--- config.mk ---
export PLATFORM = ihp-sg13g2
export DESIGN_NAME = cla_serial_adder
export DESIGN_NICKNAME = d
export VERILOG_FILES = /design/src/rtl/cla_pkg.sv /design/src/rtl/cla_16bit.sv /design/src/rtl/cla_serial_adder.sv
export SDC_FILE = /design/constraint.sdc
export NUM_CORES = 1
export LEC_CHECK = 0
export BUFFER_PORTS_ARGS = -buffer_cell sg13g2_buf_2
export CELL_PAD_IN_SITES_DETAIL_PLACEMENT = 0
export CELL_PAD_IN_SITES_GLOBAL_PLACEMENT = 2
export CORE_UTILIZATION = 37
export CTS_CLUSTER_DIAMETER = 200
export DETAILED_ROUTE_END_ITERATION = 16
export PLACE_DENSITY_LB_ADDON = 0.12
export SYNTH_ARGS = -nofsm -noshare
export SYNTH_HDL_FRONTEND = slang
export SYNTH_SLANG_ARGS = --single-unit
--- constraint.sdc ---
create_clock -name clk -period 3.55 [get_ports clk]
set_clock_uncertainty 0.15 [all_clocks]
set_input_delay 0.1775 -clock clk [delete_from_list [all_inputs] [get_ports clk]]
set_output_delay 0.1775 -clock clk [all_outputs]
set_load 0.03 [all_outputs]
--- src/rtl/cla_pkg.sv ---
// Shared definitions for the CLA-family stages: word width, serial-stage state
// encoding and the carry/overflow recovery helper.
package cla_pkg;

    localparam int unsigned WORD_W = 16;

    typedef enum logic {
        FIRST = 1'b0,
        NEXT  = 1'b1
    } state_e;

    // Recovers {cout, ovf} from the MSBs, since the CLA exposes only the sum.
    function automatic logic [1:0] cla_carry_ovf(input logic a15, input logic b15, input logic s15);
        logic cout;
        logic ovf;
        cout = (a15 & b15) | ((a15 | b15) & ~s15);
        ovf  = (a15 == b15) & (s15 != a15);
        return {cout, ovf};
    endfunction

endpackage

--- src/rtl/cla_16bit.sv ---
// Combinational 16-bit carry-lookahead adder: four 4-bit groups with
// group generate/propagate feeding the group carry-ins.
module cla_16bit (
    input  logic [15:0] a,
    input  logic [15:0] b,
    input  logic        cin,
    output logic [15:0] sum
);

    logic [15:0] p;
    logic [15:0] c;
    logic [2:0]  gg;
    logic [2:0]  gp;

    assign p = a ^ b;

    always_comb begin
        gg = '0;
        gp = '0;
        c  = '0;
        // Group generate/propagate for the three groups whose carry-out is consumed.
        for (int k = 0; k < 3; k++) begin
            gg[k] = 1'b0;
            gp[k] = 1'b1;
            for (int i = 0; i < 4; i++) begin
                gg[k] = (a[4*k+i] & b[4*k+i]) | (p[4*k+i] & gg[k]);
                gp[k] = gp[k] & p[4*k+i];
            end
        end
        c[0] = cin;
        for (int k = 0; k < 3; k++) begin
            c[4*k+4] = gg[k] | (gp[k] & c[4*k]);
        end
        for (int k = 0; k < 4; k++) begin
            for (int i = 0; i < 3; i++) begin
                c[4*k+i+1] = (a[4*k+i] & b[4*k+i]) | (p[4*k+i] & c[4*k+i]);
            end
        end
    end

    assign sum = p ^ c;

endmodule

--- src/rtl/cla_serial_adder.sv ---
// Word-serial multi-precision adder in front of cla_16bit, LSW first, carry chained
// through a register. Define CLA_SERIAL_SUB_EN to add the in_sub subtract mode.
module cla_serial_adder
    import cla_pkg::*;
#(
    parameter int unsigned CNT_W = 8
) (
    input  logic              clk,
    input  logic              rst_n,
    input  logic              in_valid,
    output logic              in_ready,
    input  logic [WORD_W-1:0] in_a,
    input  logic [WORD_W-1:0] in_b,
    input  logic              in_cin,
    input  logic              in_last,
`ifdef CLA_SERIAL_SUB_EN
    input  logic              in_sub,
`endif
    output logic              out_valid,
    input  logic              out_ready,
    output logic [WORD_W-1:0] out_sum,
    output logic              out_last,
    output logic [CNT_W-1:0]  out_idx,
    output logic              out_cout,
    output logic              out_ovf
);

    state_e             state_q;
    logic               carry_q;
    logic [CNT_W-1:0]   cnt_q;
    logic               out_valid_q;
    logic [WORD_W-1:0]  out_sum_q;
    logic               out_last_q;
    logic [CNT_W-1:0]   out_idx_q;
    logic               out_cout_q;
    logic               out_ovf_q;

    logic               sub_c;
    logic               cin_c;
    logic [WORD_W-1:0]  b_eff_c;
    logic [WORD_W-1:0]  sum_c;
    logic [1:0]         flags_c;
    logic               xfer_in_c;
    logic               xfer_out_c;

`ifdef CLA_SERIAL_SUB_EN
    logic               sub_q;
    // Mode is taken from the LSW and held for the rest of the packet.
    assign sub_c = (state_q == FIRST) ? in_sub : sub_q;
`else
    assign sub_c = 1'b0;
`endif

    assign b_eff_c    = sub_c ? ~in_b : in_b;
    assign cin_c      = (state_q == NEXT) ? carry_q : (sub_c | in_cin);
    assign in_ready   = !out_valid_q | out_ready;
    assign xfer_in_c  = in_valid & in_ready;
    assign xfer_out_c = out_valid_q & out_ready;

    cla_16bit u_cla (
        .a   (in_a),
        .b   (b_eff_c),
        .cin (cin_c),
        .sum (sum_c)
    );

    assign flags_c = cla_carry_ovf(in_a[WORD_W-1], b_eff_c[WORD_W-1], sum_c[WORD_W-1]);

    always_ff @(posedge clk) begin
        if (!rst_n) begin
            state_q     <= FIRST;
            carry_q     <= 1'b0;
            cnt_q       <= '0;
            out_valid_q <= 1'b0;
            out_sum_q   <= '0;
            out_last_q  <= 1'b0;
            out_idx_q   <= '0;
            out_cout_q  <= 1'b0;
            out_ovf_q   <= 1'b0;
`ifdef CLA_SERIAL_SUB_EN
            sub_q       <= 1'b0;
`endif
        end else if (xfer_in_c) begin
            state_q     <= in_last ? FIRST : NEXT;
            carry_q     <= flags_c[1];
            cnt_q       <= in_last ? '0 : cnt_q + CNT_W'(1);
            out_valid_q <= 1'b1;
            out_sum_q   <= sum_c;
            out_last_q  <= in_last;
            out_idx_q   <= cnt_q;
            out_cout_q  <= in_last & flags_c[1];
            out_ovf_q   <= in_last & flags_c[0];
`ifdef CLA_SERIAL_SUB_EN
            sub_q       <= sub_c;
`endif
        end else if (xfer_out_c) begin
            out_valid_q <= 1'b0;
        end
    end

    assign out_valid = out_valid_q;
    assign out_sum   = out_sum_q;
    assign out_last  = out_last_q;
    assign out_idx   = out_idx_q;
    assign out_cout  = out_cout_q;
    assign out_ovf   = out_ovf_q;

endmodule

==> insert_results.sql, run 1 <==
INSERT INTO impl_metrics (metric_group, metric, value, unit) VALUES
('sta', 'timing.slew.headroom', '79.8', '%'),
('pwr', 'vdd_ir_drop_max', '3610', 'µV'),
('synthesis', 'main_combinational_cell_family_by_area_after_synthesis', 'simple AND/OR/NAND/NOR gates', ''),
('sta', 'hold_slack', '0.0275', 'ns'),
('final_layout', 'layout-drive-gt1-share', '17.8', '%'),
('clocking', 'insertion_delay', '0.22', 'ns'),
('detailed_routing', 'vias', '2572', ''),
('synthesis', 'compound_gate_fraction_of_synth_area', '16.7', '%'),
('hold_path', 'whs_path_depth', '3', ''),
('flow_run', 'drv_cap', '0', ''),
('clocking', 'ctsHoldBuffers', '1', ''),
('synthesis', 'yosys.cell_count.top_type', 'nand2_1', ''),
('final_layout', 'final_net_count', '505', ''),
('hold_path', 'hold_class', 'primary input to flip-flop', ''),
('grt', 'wire_length_of_the_first_global_routing_pass', '16000', 'µm'),
('placement', 'place.port_buffers', '66', ''),
('detailed_routing', 'route.detailed.drc', '0', ''),
('synthesis', 'synth_simple_gate_area_share', '29.8', '%'),
('status', 'outcome', 'finished, final reports clean', ''),
('detailed_routing', 'total_routed_wirelength', '9960', 'µm'),
('synthesis', 'synthesis.area_per_instance', '13.8', 'µm²'),
('placement', 'instance_area_after_placement', '5680', 'µm²'),
('synthesis', 'syn_inst', '351', ''),
('placement', 'place_hpwl', '8130', 'µm'),
('detailed_routing', 'post_drt_wl_per_cell', '21.3', 'µm'),
('synthesis', 'synthTopCellsByCount', 'nand2_1 (41), dfrbpq_1 (38), nor2_1 (36)', ''),
('detailed_routing', 'detailedRoute.firstIterationViolations', '131', ''),
('synthesis', 'synth_top_flop_cell', 'dfrbpq_1', ''),
('final_layout', 'area_growth_syn_to_layout', '20.7', '%'),
('clocking', 'post_cts_repair_timing_setup_buffer_count', '0', ''),
('critical_path', 'regToRegSetupSlack', '1.38', 'ns'),
('pwr', 'pwr_density_cell', '170', 'nW/µm²'),
('grt', 'antenna_found_initial', '0', ''),
('critical_path', 'worstPathArrival', '2.12', 'ns'),
('clocking', 'clockRootBuffer', 'buf_4', ''),
('clocking', 'htree_levels', '3', ''),
('synthesis', 'synth_area', '4830', 'µm²'),
('critical_path', 'cp-start-kind', 'flip-flop', ''),
('synthesis', 'yosys_register_bits', '38', ''),
('detailed_routing', 'route.antenna.remaining_nets', '0', ''),
('final_layout', 'diodes', '0', ''),
('grt', 'grt_max_degree', '9', ''),
('critical_path', 'worst_reg_to_reg_cells', '9', ''),
('synthesis', 'ys.warnings.count', '1', ''),
('hold_path', 'hp-start', 'rst_n', ''),
('sta', 'timing.setup.tns', '0', 'ns'),
('detailed_routing', 'avgViaCountPerCell', '5.51', ''),
('detailed_routing', 'detailedRoute.firstPassIterationCount', '4', ''),
('clocking', 'clkTransAtPathRegs', '0.04', 'ns'),
('grt', 'first_global_vias', '2635', ''),
('floorplanning', 'initial_core_util', '38.8', '%'),
('sta', 'report.final.hold_viol_count', '0', ''),
('synthesis', 'synth_top_cells_by_area', 'dfrbpq_1 (39%), nand2_1 (6.2%), o21ai_1 (6.0%)', ''),
('floorplanning', 'number_of_tapcells', '0', ''),
('critical_path', 'worst-endpoint-required', '3.50', 'ns'),
('sta', 'clock.fmax', '461', 'MHz'),
('synthesis', 'synth_top_cell_by_area', 'dfrbpq_1', ''),
('synthesis', 'synth_xor_xnor_area_share', '8.11', '%'),
('final_layout', 'final_design_area_no_fill', '5840', 'µm²'),
('synthesis', 'synth.top_cell.area_share', '38.5', '%'),
('floorplanning', 'ios', '67', ''),
('floorplanning', 'die_h', '149', 'µm'),
('sta', 'drv_slew', '0', ''),
('synthesis', 'yosysUniqueCellTypes', '35', ''),
('final_layout', 'fillCellCount', '797', ''),
('floorplanning', 'placementRows', '29', ''),
('clocking', 'cts-buffers-inserted', '9', ''),
('sta', 'rsz0062_at_grt', 'false', ''),
('critical_path', 'cp_max_fo', '7', ''),
('placement', 'gp_congestion', '0.501', ''),
('clocking', 'cts_resized', '0', '');
==> metal layers <==
metal / wire length [µm] / global-route usage, % / vias up
Metal1: - / - / 1435
Metal2: 5480 / 16.1 / 1112
Metal3: 4350 / 9.85 / 25
Metal4: 122 / 0 / 0
Metal5: 0 / 0 / -
==> metrics by stage <==
step	std cells	total power [mW]	setup slack, ns	util, %
floorplan	388	0.746	1.83	-
global placement	455	0.810	1.45	45.5
detailed placement	455	0.811	1.38	45.5
CTS	467	1.00	1.39	46.8
global route	467	1.05	1.19	46.8
finish	467	0.994	1.38	46.8
==> worst max-delay path, stage by stage (launching register included) <==
cell and delay, ns:
dfrbpq_1 0.18, mux2_2 0.19, nand3_1 0.11, a221oi_1 0.45, o21ai_1 0.19, a21o_2 0.19
a221oi_1 0.18, or4_2 0.19, nand3_1 0.11, a21oi_1 0.09
==> state kept, by name, summed over array words and instances, names as in the netlist <==
register,cells
out_valid,1
cnt_q,8
out_ovf,1
out_idx,8
out_last,1
state_q,1
out_sum,16
out_cout,1
carry_q,1
==> placed cells by master (no fill, tap or decap), types with 4 or more instances in the layout <==
cell       n
nor3_1    21
inv_1     24
buf_4      9
xor2_1     9
nand2_1   41
buf_1     15
buf_2     66
nand3_1   17
nor4_1     5
or2_1      8
nand4_1    6
dfrbpq_1  38
a22oi_1    4
and2_1    10
and3_1     6
a221oi_1   7
a21oi_1   31
o21ai_1   32
tiehi     38
xnor2_1   18
a21o_1     6
nor2_1    36
==> where the power goes <==
part	switching, mW	total (mW)	internal, mW
combinational	0.114	0.188	0.0741
clock	0.0962	0.191	0.0945
sequential	0.00857	0.615	0.607
total	0.219	0.994	0.775
==> area by class of cell <==
class                      count  area, µm²  share of cell area, %
tie                           38        276                   4.73
inverter                      22        120                   2.05
multi-input combinational    276       2710                   46.5
timing repair buffer          82        724                   12.4
sequential                    38       1860                   31.9
clock buffer                   9        131                   2.24
clock inverter                 2       10.9                  0.187
==> final timing paths <==
kind | end
min | out_cout
min reg2reg | out_sum[3]
max | carry_q
max reg2reg | carry_q
==> cells by family (layout without fill, tap and decap cells) <==
family | after synthesis | count (layout)
AO/OA/AOI/OAI | 81 | 81
XOR/XNOR | 27 | 27
buffers and inverters | 36 | 115
flip-flops | 38 | 38
multiplexers | 4 | 4
other | 1 | 38
AND/OR/NAND/NOR | 164 | 164
No activity file was read; power rests on OpenSTA's default activity.
==> inputs of run 2 (changes only) <==
--- a/config.mk
+++ b/config.mk
@@ -8,7 +8,7 @@
 export BUFFER_PORTS_ARGS = -buffer_cell sg13g2_buf_2
 export CELL_PAD_IN_SITES_DETAIL_PLACEMENT = 0
 export CELL_PAD_IN_SITES_GLOBAL_PLACEMENT = 2
-export CORE_UTILIZATION = 37
+export CORE_UTILIZATION = 31
 export CTS_CLUSTER_DIAMETER = 200
 export DETAILED_ROUTE_END_ITERATION = 16
 export PLACE_DENSITY_LB_ADDON = 0.12
==> constraint.sdc (replaced) <==
create_clock -name clk -period 1.85 [get_ports clk]
set_clock_uncertainty 0.15 [all_clocks]
set_input_delay 0.0925 -clock clk [delete_from_list [all_inputs] [get_ports clk]]
set_output_delay 0.0925 -clock clk [all_outputs]
set_load 0.03 [all_outputs]
==> run 2 against run 1 <==
Clock-buffer cell count did not move. Largest power group unchanged. Highest routed layer unchanged. Total power up 97%. Sequential share of layout area down 1.5 points. Critical endpoint is now out_sum[10]. Routed wire length up 6.5%. Setup slack worse by 1.3 ns.
==> insert_results.sql, run 2 (synthesized netlist as in run 1, its figures left out) <==
INSERT INTO impl_metrics (metric_group, metric, value, unit) VALUES
('detailed_routing', 'avgViaCountPerCell', '5.47', ''),
('clocking', 'max_root_sink_buffers', '2', ''),
('grt', 'grt_max_degree', '9', ''),
('pwr', 'share_comb_of_total_power', '20.3', '%'),
('detailed_routing', 'routedLengthmetal2', '5890', 'µm'),
('pwr', 'p_leak', '573', 'nW'),
('final_layout', 'layout-drive-gt1-share', '20.2', '%'),
('final_layout', 'largest_register_ffs', '16', ''),
('detailed_routing', 'post_drt_wl_per_cell', '21.6', 'µm'),
('hold_path', 'hp-start', 'in_a[12]', ''),
('pwr', 'post-layout-total-power', '1.95', 'mW'),
('critical_path', 'worst-endpoint-required', '1.82', 'ns'),
('final_layout', 'layout.cells.most_common_list', 'buf_2 (74), nand2_1 (41), tiehi (38)', ''),
('floorplanning', 'ios', '67', ''),
('clocking', 'clockRootBuffer', 'buf_4', ''),
('clocking', 'cts-buffers-inserted', '9', ''),
('critical_path', 'worst-setup-path-type', 'flip-flop to flip-flop', ''),
('floorplanning', 'placementRows', '32', ''),
('detailed_routing', 'detailedRoute.firstPassIterationCount', '4', ''),
('clocking', 'insertion_delay', '0.23', 'ns'),
('pwr', 'internal_power', '1.51', 'mW'),
('hold_path', 'hold_class', 'primary input to flip-flop', ''),
('detailed_routing', 'detailedRoute.firstIterationViolations', '171', ''),
('critical_path', 'cp_max_fo', '6', ''),
('grt', 'groute.usage.overall', '5.79', '%'),
('floorplanning', 'initial_core_util', '32.1', '%'),
('sta', 'post-route-period-util', '97.8', '%'),
('clocking', 'cts_tree', 'done', ''),
('detailed_routing', 'route.detailed.drc', '0', ''),
('clocking', 'clkTransAtPathRegs', '0.04', 'ns'),
('clocking', 'htree_levels', '3', ''),
('final_layout', 'final_util', '40.7', '%'),
('clocking', 'clk_sink_count', '38', ''),
('pwr', 'pwr_density_cell', '319', 'nW/µm²'),
('placement', 'place_hpwl', '8430', 'µm'),
('critical_path', 'crit-reg2reg-capture', 'out_sum[10]', ''),
('sta', 'timing.slew.headroom', '89.7', '%'),
('hold_path', 'whs_path_depth', '5', ''),
('critical_path', 'worst_reg_to_reg_cells', '12', ''),
('floorplanning', 'dieWidth', '160', 'µm'),
('grt', 'first_global_vias', '2826', ''),
('sta', 'worstMarginPinSlew', '0.259', 'ns'),
('detailed_routing', 'route.antenna.remaining_nets', '0', ''),
('critical_path', 'cp-start-kind', 'flip-flop', ''),
('final_layout', 'area_growth_syn_to_layout', '26.8', '%'),
('pwr', 'power.switching', '0.444', 'mW'),
('grt', 'wire_length_of_the_first_global_routing_pass', '17100', 'µm'),
('sta', 'clock.fmax', '553', 'MHz'),
('critical_path', 'worstPathArrival', '1.78', 'ns'),
('placement', 'place.port_buffers', '66', ''),
('grt', 'globalRoute.totalOverflow', '0', ''),
('detailed_routing', 'total_routed_wirelength', '10600', 'µm'),
('pwr', 'seqPwrFrac', '60.4', '%'),
('floorplanning', 'total_die_area', '25600', 'µm²'),
('floorplanning', 'core_area', '15000', 'µm²'),
('critical_path', 'regToRegSetupSlack', '0.04', 'ns'),
('pwr', 'vdd_ir_drop_max', '17500', 'µV'),
('pwr', 'netSwitchingFraction', '22.7', '%'),
('detailed_routing', 'metal4WireLength', '112', 'µm'),
('sta', 'final.min_clock_period', '1.81', 'ns'),
('status', 'outcome', 'finished, final reports clean', ''),
('sta', 'drv_slew', '0', ''),
('final_layout', 'diodes', '0', ''),
('detailed_routing', 'vias', '2681', ''),
('final_layout', 'most_common_cell_after_layout_fill_and_taps_aside', 'buf_2', ''),
('placement', 'gp_congestion', '0.497', ''),
('critical_path', 'worst_setup_path_end_kind', 'flip-flop', ''),
('grt', 'antenna_found_initial', '0', ''),
('sta', 'finalSetupViolCount', '0', ''),
('flow_run', 'drv_cap', '0', ''),
('hold_path', 'worstHoldEndpoint', 'out_sum[12]', ''),
('final_layout', 'final_net_count', '528', ''),
('sta', 'drv_fanout', '0', ''),
('pwr', 'clockPowerShare', '19.3', '%'),
('sta', 'report.final.hold_viol_count', '0', ''),
('floorplanning', 'number_of_tapcells', '0', ''),
('critical_path', 'startpoint', 'state_q', ''),
('critical_path', 'regToRegStartpoint', 'state_q', ''),
('detailed_routing', 'metal3WireLength', '4600', 'µm'),
('floorplanning', 'die_h', '160', 'µm'),
('sta', 'rsz0062_at_grt', 'true', '');
[run 2: how the worst max path moves through the flow]
| stage | end | cells past startpoint |
|---|---|---|
| after floorplan | out_sum[15] | 10 |
| after global placement | out_sum[11] | 10 |
| after detailed placement | out_sum[11] | 10 |
| after CTS | out_sum[11] | 10 |
| after global routing | out_cout | 9 |
| final | out_sum[10] | 12 |
[run 2: per-layer routing]
metal / share of wire [%] / global-route usage [%] / vias to the layer above
Metal5: 0 / 0 / -
Metal4: 1.1 / 0 / 0
Metal3: 43 / 8.77 / 23
Metal2: 56 / 15.1 / 1179
Metal1: - / - / 1479
[run 2: what timing repair did]
item                                    CTS  global route
setup buffers                             1             4
endpoints found under the setup margin    1             8
hold endpoints to repair                  9             0
hold buffers                              7             0
pin swaps                                 1            16
gates resized for setup                   2             9
[run 2: layout make-up]
cell class	count	area, µm²
Fill cell	1011	8910
Multi-Input combinational cell	276	2770
Sequential cell	38	1860
Timing Repair Buffer	105	960
Tie cell	38	276
Clock buffer	9	131
Inverter	22	120
Clock inverter	2	10.9
[run 2: power groups by stage]
stage / clock [mW] / sequential, mW / combinational, mW
after floorplan: 0 / 1.23 / 0.205
after global placement: 0 / 1.19 / 0.373
after detailed placement: 0 / 1.20 / 0.375
after CTS: 0.396 / 1.18 / 0.389
after global routing: 0.428 / 1.18 / 0.443
final: 0.378 / 1.18 / 0.396
[run 2: metrics by stage]
stage                     setup TNS, ns  hold slack (ns)  cells  setup slack (ns)  area (µm²)
after floorplan                       0           0.0458    388             0.125        5100
after global placement                0            0.123    467            0.0231        5770
after detailed placement        -0.0269            0.136    467           -0.0269        5770
after CTS                             0           0.0279    486            0.0204        6050
after global routing             -0.366           0.0244    490           -0.0696        6130
final                                 0           0.0391    490            0.0408        6130
[run 2: critical path, cell delays in order (launching register included)]
cell and delay, ns:
dfrbpq_2 0.19, mux2_2 0.19, nand3_1 0.06, a221oi_1 0.11
buf_2 0.13, o21ai_1 0.09, nand4_1 0.21, buf_2 0.14
buf_2 0.09, nor3_2 0.11, nor3_2 0.06, a21o_1 0.12
nand2_1 0.03
==> inputs of run 3 (changes only) <==
--- a/config.mk
+++ b/config.mk
@@ -8,6 +8,7 @@
 export BUFFER_PORTS_ARGS = -buffer_cell sg13g2_buf_2
 export CELL_PAD_IN_SITES_DETAIL_PLACEMENT = 0
 export CELL_PAD_IN_SITES_GLOBAL_PLACEMENT = 2
+export CORE_ASPECT_RATIO = 0.5
 export CORE_UTILIZATION = 31
 export CTS_CLUSTER_DIAMETER = 200
 export DETAILED_ROUTE_END_ITERATION = 16
==> run 3 against run 2 <==
Register-to-register slack improved by 0.02 ns. Largest cell class unchanged. Global-route usage decreased by 0.30 points. First-iteration DRC count fell by 15%. Highest routed layer unchanged. Fmax rose by 1.1%. Critical path depth shrank 1. Final area fell by 0.65%. Sequential cell count stayed put. Hold slack worse by 0.020 ns. Total power rose by 10%. Core utilization is 0.81 points higher. Sequential power about the same. Non-clock buffer count is 7 lower. Critical path type unchanged.
==> insert_results.sql, run 3 (synthesized netlist as in run 1, its figures left out) <==
INSERT INTO impl_metrics (metric_group, metric, value, unit) VALUES
('sta', 'final.min_clock_period', '1.79', 'ns'),
('clocking', 'clk_sink_count', '38', ''),
('final_layout', 'final_net_count', '521', ''),
('grt', 'first_global_vias', '2803', ''),
('sta', 'timing.slew.headroom', '88.3', '%'),
('detailed_routing', 'detailedRoute.firstPassIterationCount', '4', ''),
('pwr', 'clockPowerShare', '27.2', '%'),
('sta', 'hold_slack', '0.0193', 'ns'),
('final_layout', 'diodes', '0', ''),
('floorplanning', 'core_area', '14600', 'µm²'),
('clocking', 'clkTransAtPathRegs', '0.03', 'ns'),
('grt', 'globalRoute.totalOverflow', '0', ''),
('floorplanning', 'placementRows', '22', ''),
('sta', 'rsz0062_at_grt', 'true', ''),
('clocking', 'cts-buffers-inserted', '9', ''),
('flow_run', 'drv_cap', '0', ''),
('detailed_routing', 'avgViaCountPerCell', '5.47', ''),
('pwr', 'pwr_density_cell', '353', 'nW/µm²'),
('final_layout', 'layout.cells.most_common_list', 'buf_2 (69), nand2_1 (41), tiehi (38)', ''),
('floorplanning', 'die_h', '123', 'µm'),
('critical_path', 'crit-reg2reg-capture', 'out_sum[11]', ''),
('placement', 'place_hpwl', '8640', 'µm'),
('detailed_routing', 'total_routed_wirelength', '10500', 'µm'),
('critical_path', 'regToRegSetupSlack', '0.06', 'ns'),
('clocking', 'max_root_sink_buffers', '2', ''),
('placement', 'place.port_buffers', '66', ''),
('critical_path', 'crit_slowest_cell', 'a221oi_1', ''),
('final_layout', 'most_common_cell_after_layout_fill_and_taps_aside', 'buf_2', ''),
('floorplanning', 'ios', '67', ''),
('grt', 'groute.usage.overall', '5.49', '%'),
('grt', 'wire_length_of_the_first_global_routing_pass', '16700', 'µm'),
('critical_path', 'worstPathArrival', '1.69', 'ns'),
('sta', 'report.final.hold_viol_count', '0', ''),
('critical_path', 'startpoint', 'state_q', ''),
('sta', 'drv_slew', '0', ''),
('grt', 'grt_max_degree', '9', ''),
('detailed_routing', 'route.antenna.remaining_nets', '0', ''),
('critical_path', 'timing.critical_path.max_delay_family', 'simple AND/OR/NAND/NOR gates', ''),
('pwr', 'seqPwrFrac', '55.0', '%'),
('hold_path', 'whs_path_depth', '4', ''),
('final_layout', 'layout-drive-gt1-share', '19.3', '%'),
('detailed_routing', 'post_drt_wl_per_cell', '21.7', 'µm'),
('floorplanning', 'total_die_area', '26100', 'µm²'),
('sta', 'finalSetupViolCount', '0', ''),
('critical_path', 'cp_slowest_stage_delay', '0.24', 'ns'),
('pwr', 'p_leak', '558', 'nW'),
('detailed_routing', 'vias', '2643', ''),
('clocking', 'htree_levels', '3', ''),
('pwr', 'vdd_ir_drop_max', '4330', 'µV'),
('clocking', 'insertion_delay', '0.17', 'ns'),
('status', 'outcome', 'finished, final reports clean', ''),
('critical_path', 'critical_path.cell_chain', 'mux2_2, nand3_1, a221oi_1, buf_2, o21ai_1, nand4_1, buf_2, nor4_1, nor4_2, mux2_1, nor2_2', ''),
('critical_path', 'cp_max_fo', '6', ''),
('pwr', 'power.switching', '0.467', 'mW'),
('final_layout', 'area_growth_syn_to_layout', '25.9', '%'),
('detailed_routing', 'detailedRoute.firstIterationViolations', '145', ''),
('clocking', 'cts_tree', 'done', ''),
('placement', 'gp_congestion', '0.502', ''),
('detailed_routing', 'route.detailed.drc', '0', ''),
('critical_path', 'timing.critical_path.mode_cell', 'buf_2', ''),
('critical_path', 'cp-start-kind', 'flip-flop', ''),
('critical_path', 'regToRegStartpoint', 'state_q', ''),
('placement', 'detailedPlace.worstSlack', '-0.0109', 'ns'),
('hold_path', 'hold_class', 'primary input to flip-flop', ''),
('clocking', 'clockRootBuffer', 'buf_8', ''),
('floorplanning', 'dieWidth', '212', 'µm'),
('final_layout', 'largest_register_ffs', '16', ''),
('sta', 'drv_fanout', '0', ''),
('critical_path', 'worst-setup-path-type', 'flip-flop to flip-flop', ''),
('pwr', 'internal_power', '1.68', 'mW'),
('critical_path', 'worst_setup_path_end_kind', 'flip-flop', ''),
('pwr', 'share_comb_of_total_power', '17.8', '%'),
('grt', 'antenna_found_initial', '0', ''),
('sta', 'clock.fmax', '559', 'MHz'),
('hold_path', 'hp-start', 'in_last', ''),
('sta', 'post-route-period-util', '96.7', '%'),
('floorplanning', 'number_of_tapcells', '0', ''),
('floorplanning', 'initial_core_util', '33.0', '%'),
('sta', 'fin_ws', '0.0612', 'ns'),
('critical_path', 'worst-endpoint-required', '1.75', 'ns'),
('hold_path', 'worstHoldEndpoint', 'cnt_q[0]', ''),
('critical_path', 'worst_reg_to_reg_cells', '11', ''),
('critical_path', 'timing.critical_path.buf_inv', '2', ''),
('pwr', 'netSwitchingFraction', '21.7', '%'),
('sta', 'worstMarginPinSlew', '0.294', 'ns');
[run 3: final cells by class]
| type | count | area [µm²] |
|---|---|---|
| clock buffers | 9 | 212 |
| clock inverters | 2 | 10.9 |
| fillers | 951 | 8560 |
| inverters | 22 | 120 |
| multi-input cells | 276 | 2740 |
| flip-flops and latches | 38 | 1860 |
| tie cells | 38 | 276 |
| repair buffers | 98 | 862 |
[run 3: per-layer routing]
metal   vias up  global-route usage [%]  routed length (µm)
Metal1     1473                       -                   -
Metal2     1159                    12.7                5610
Metal3       11                    9.46                4810
Metal4        0                   0.136                  73
Metal5        -                       0                   0
[run 3: repair_timing]
item	4_1_cts	5_1_grt
pin swaps	0	17
setup buffers	0	5
hold buffers	2	0
resized for setup	1	7
endpoints found under the setup margin	1	9
hold endpoints to repair	4	0
[run 3: how the worst max path moves through the flow]
stage,endpoint,slack [ns],cells after the start
floorplan,out_sum[15],0.13,10
global placement,out_sum[11],0.02,10
detailed placement,out_sum[11],-0.01,10
CTS,out_sum[11],0.01,10
global route,out_cout,-0.08,9
finish,out_sum[11],0.06,11
[run 3: power groups by stage]
stage / logic [mW] / registers (mW) / clock network (mW)
CTS: 0.376 / 1.19 / 0.606
finish: 0.383 / 1.18 / 0.585
global route: 0.425 / 1.19 / 0.642
floorplan: 0.205 / 1.23 / 0
global placement: 0.371 / 1.19 / 0
detailed placement: 0.372 / 1.19 / 0
[run 3: through the flow]
step / area [µm²] / power (mW) / util, % / TNS [ns] / std cells
after global routing: 6090 / 2.26 / 41.6 / -0.331 / 483
after detailed placement: 5760 / 1.57 / 39.3 / -0.0109 / 465
final: 6090 / 2.15 / 41.6 / 0 / 483
after floorplan: 5100 / 1.43 / - / 0 / 388
after CTS: 6010 / 2.17 / 41.1 / 0 / 478
after global placement: 5760 / 1.56 / 39.3 / 0 / 465
[run 3: worst reg2reg max path, stage delays in order, from the launching register on]
cell and delay [ns]:
dfrbpq_2 0.18, mux2_2 0.14, nand3_1 0.11, a221oi_1 0.24
buf_2 0.16, o21ai_1 0.07, nand4_1 0.06, buf_2 0.10
nor4_1 0.06, nor4_2 0.14, mux2_1 0.20, nor2_2 0.06
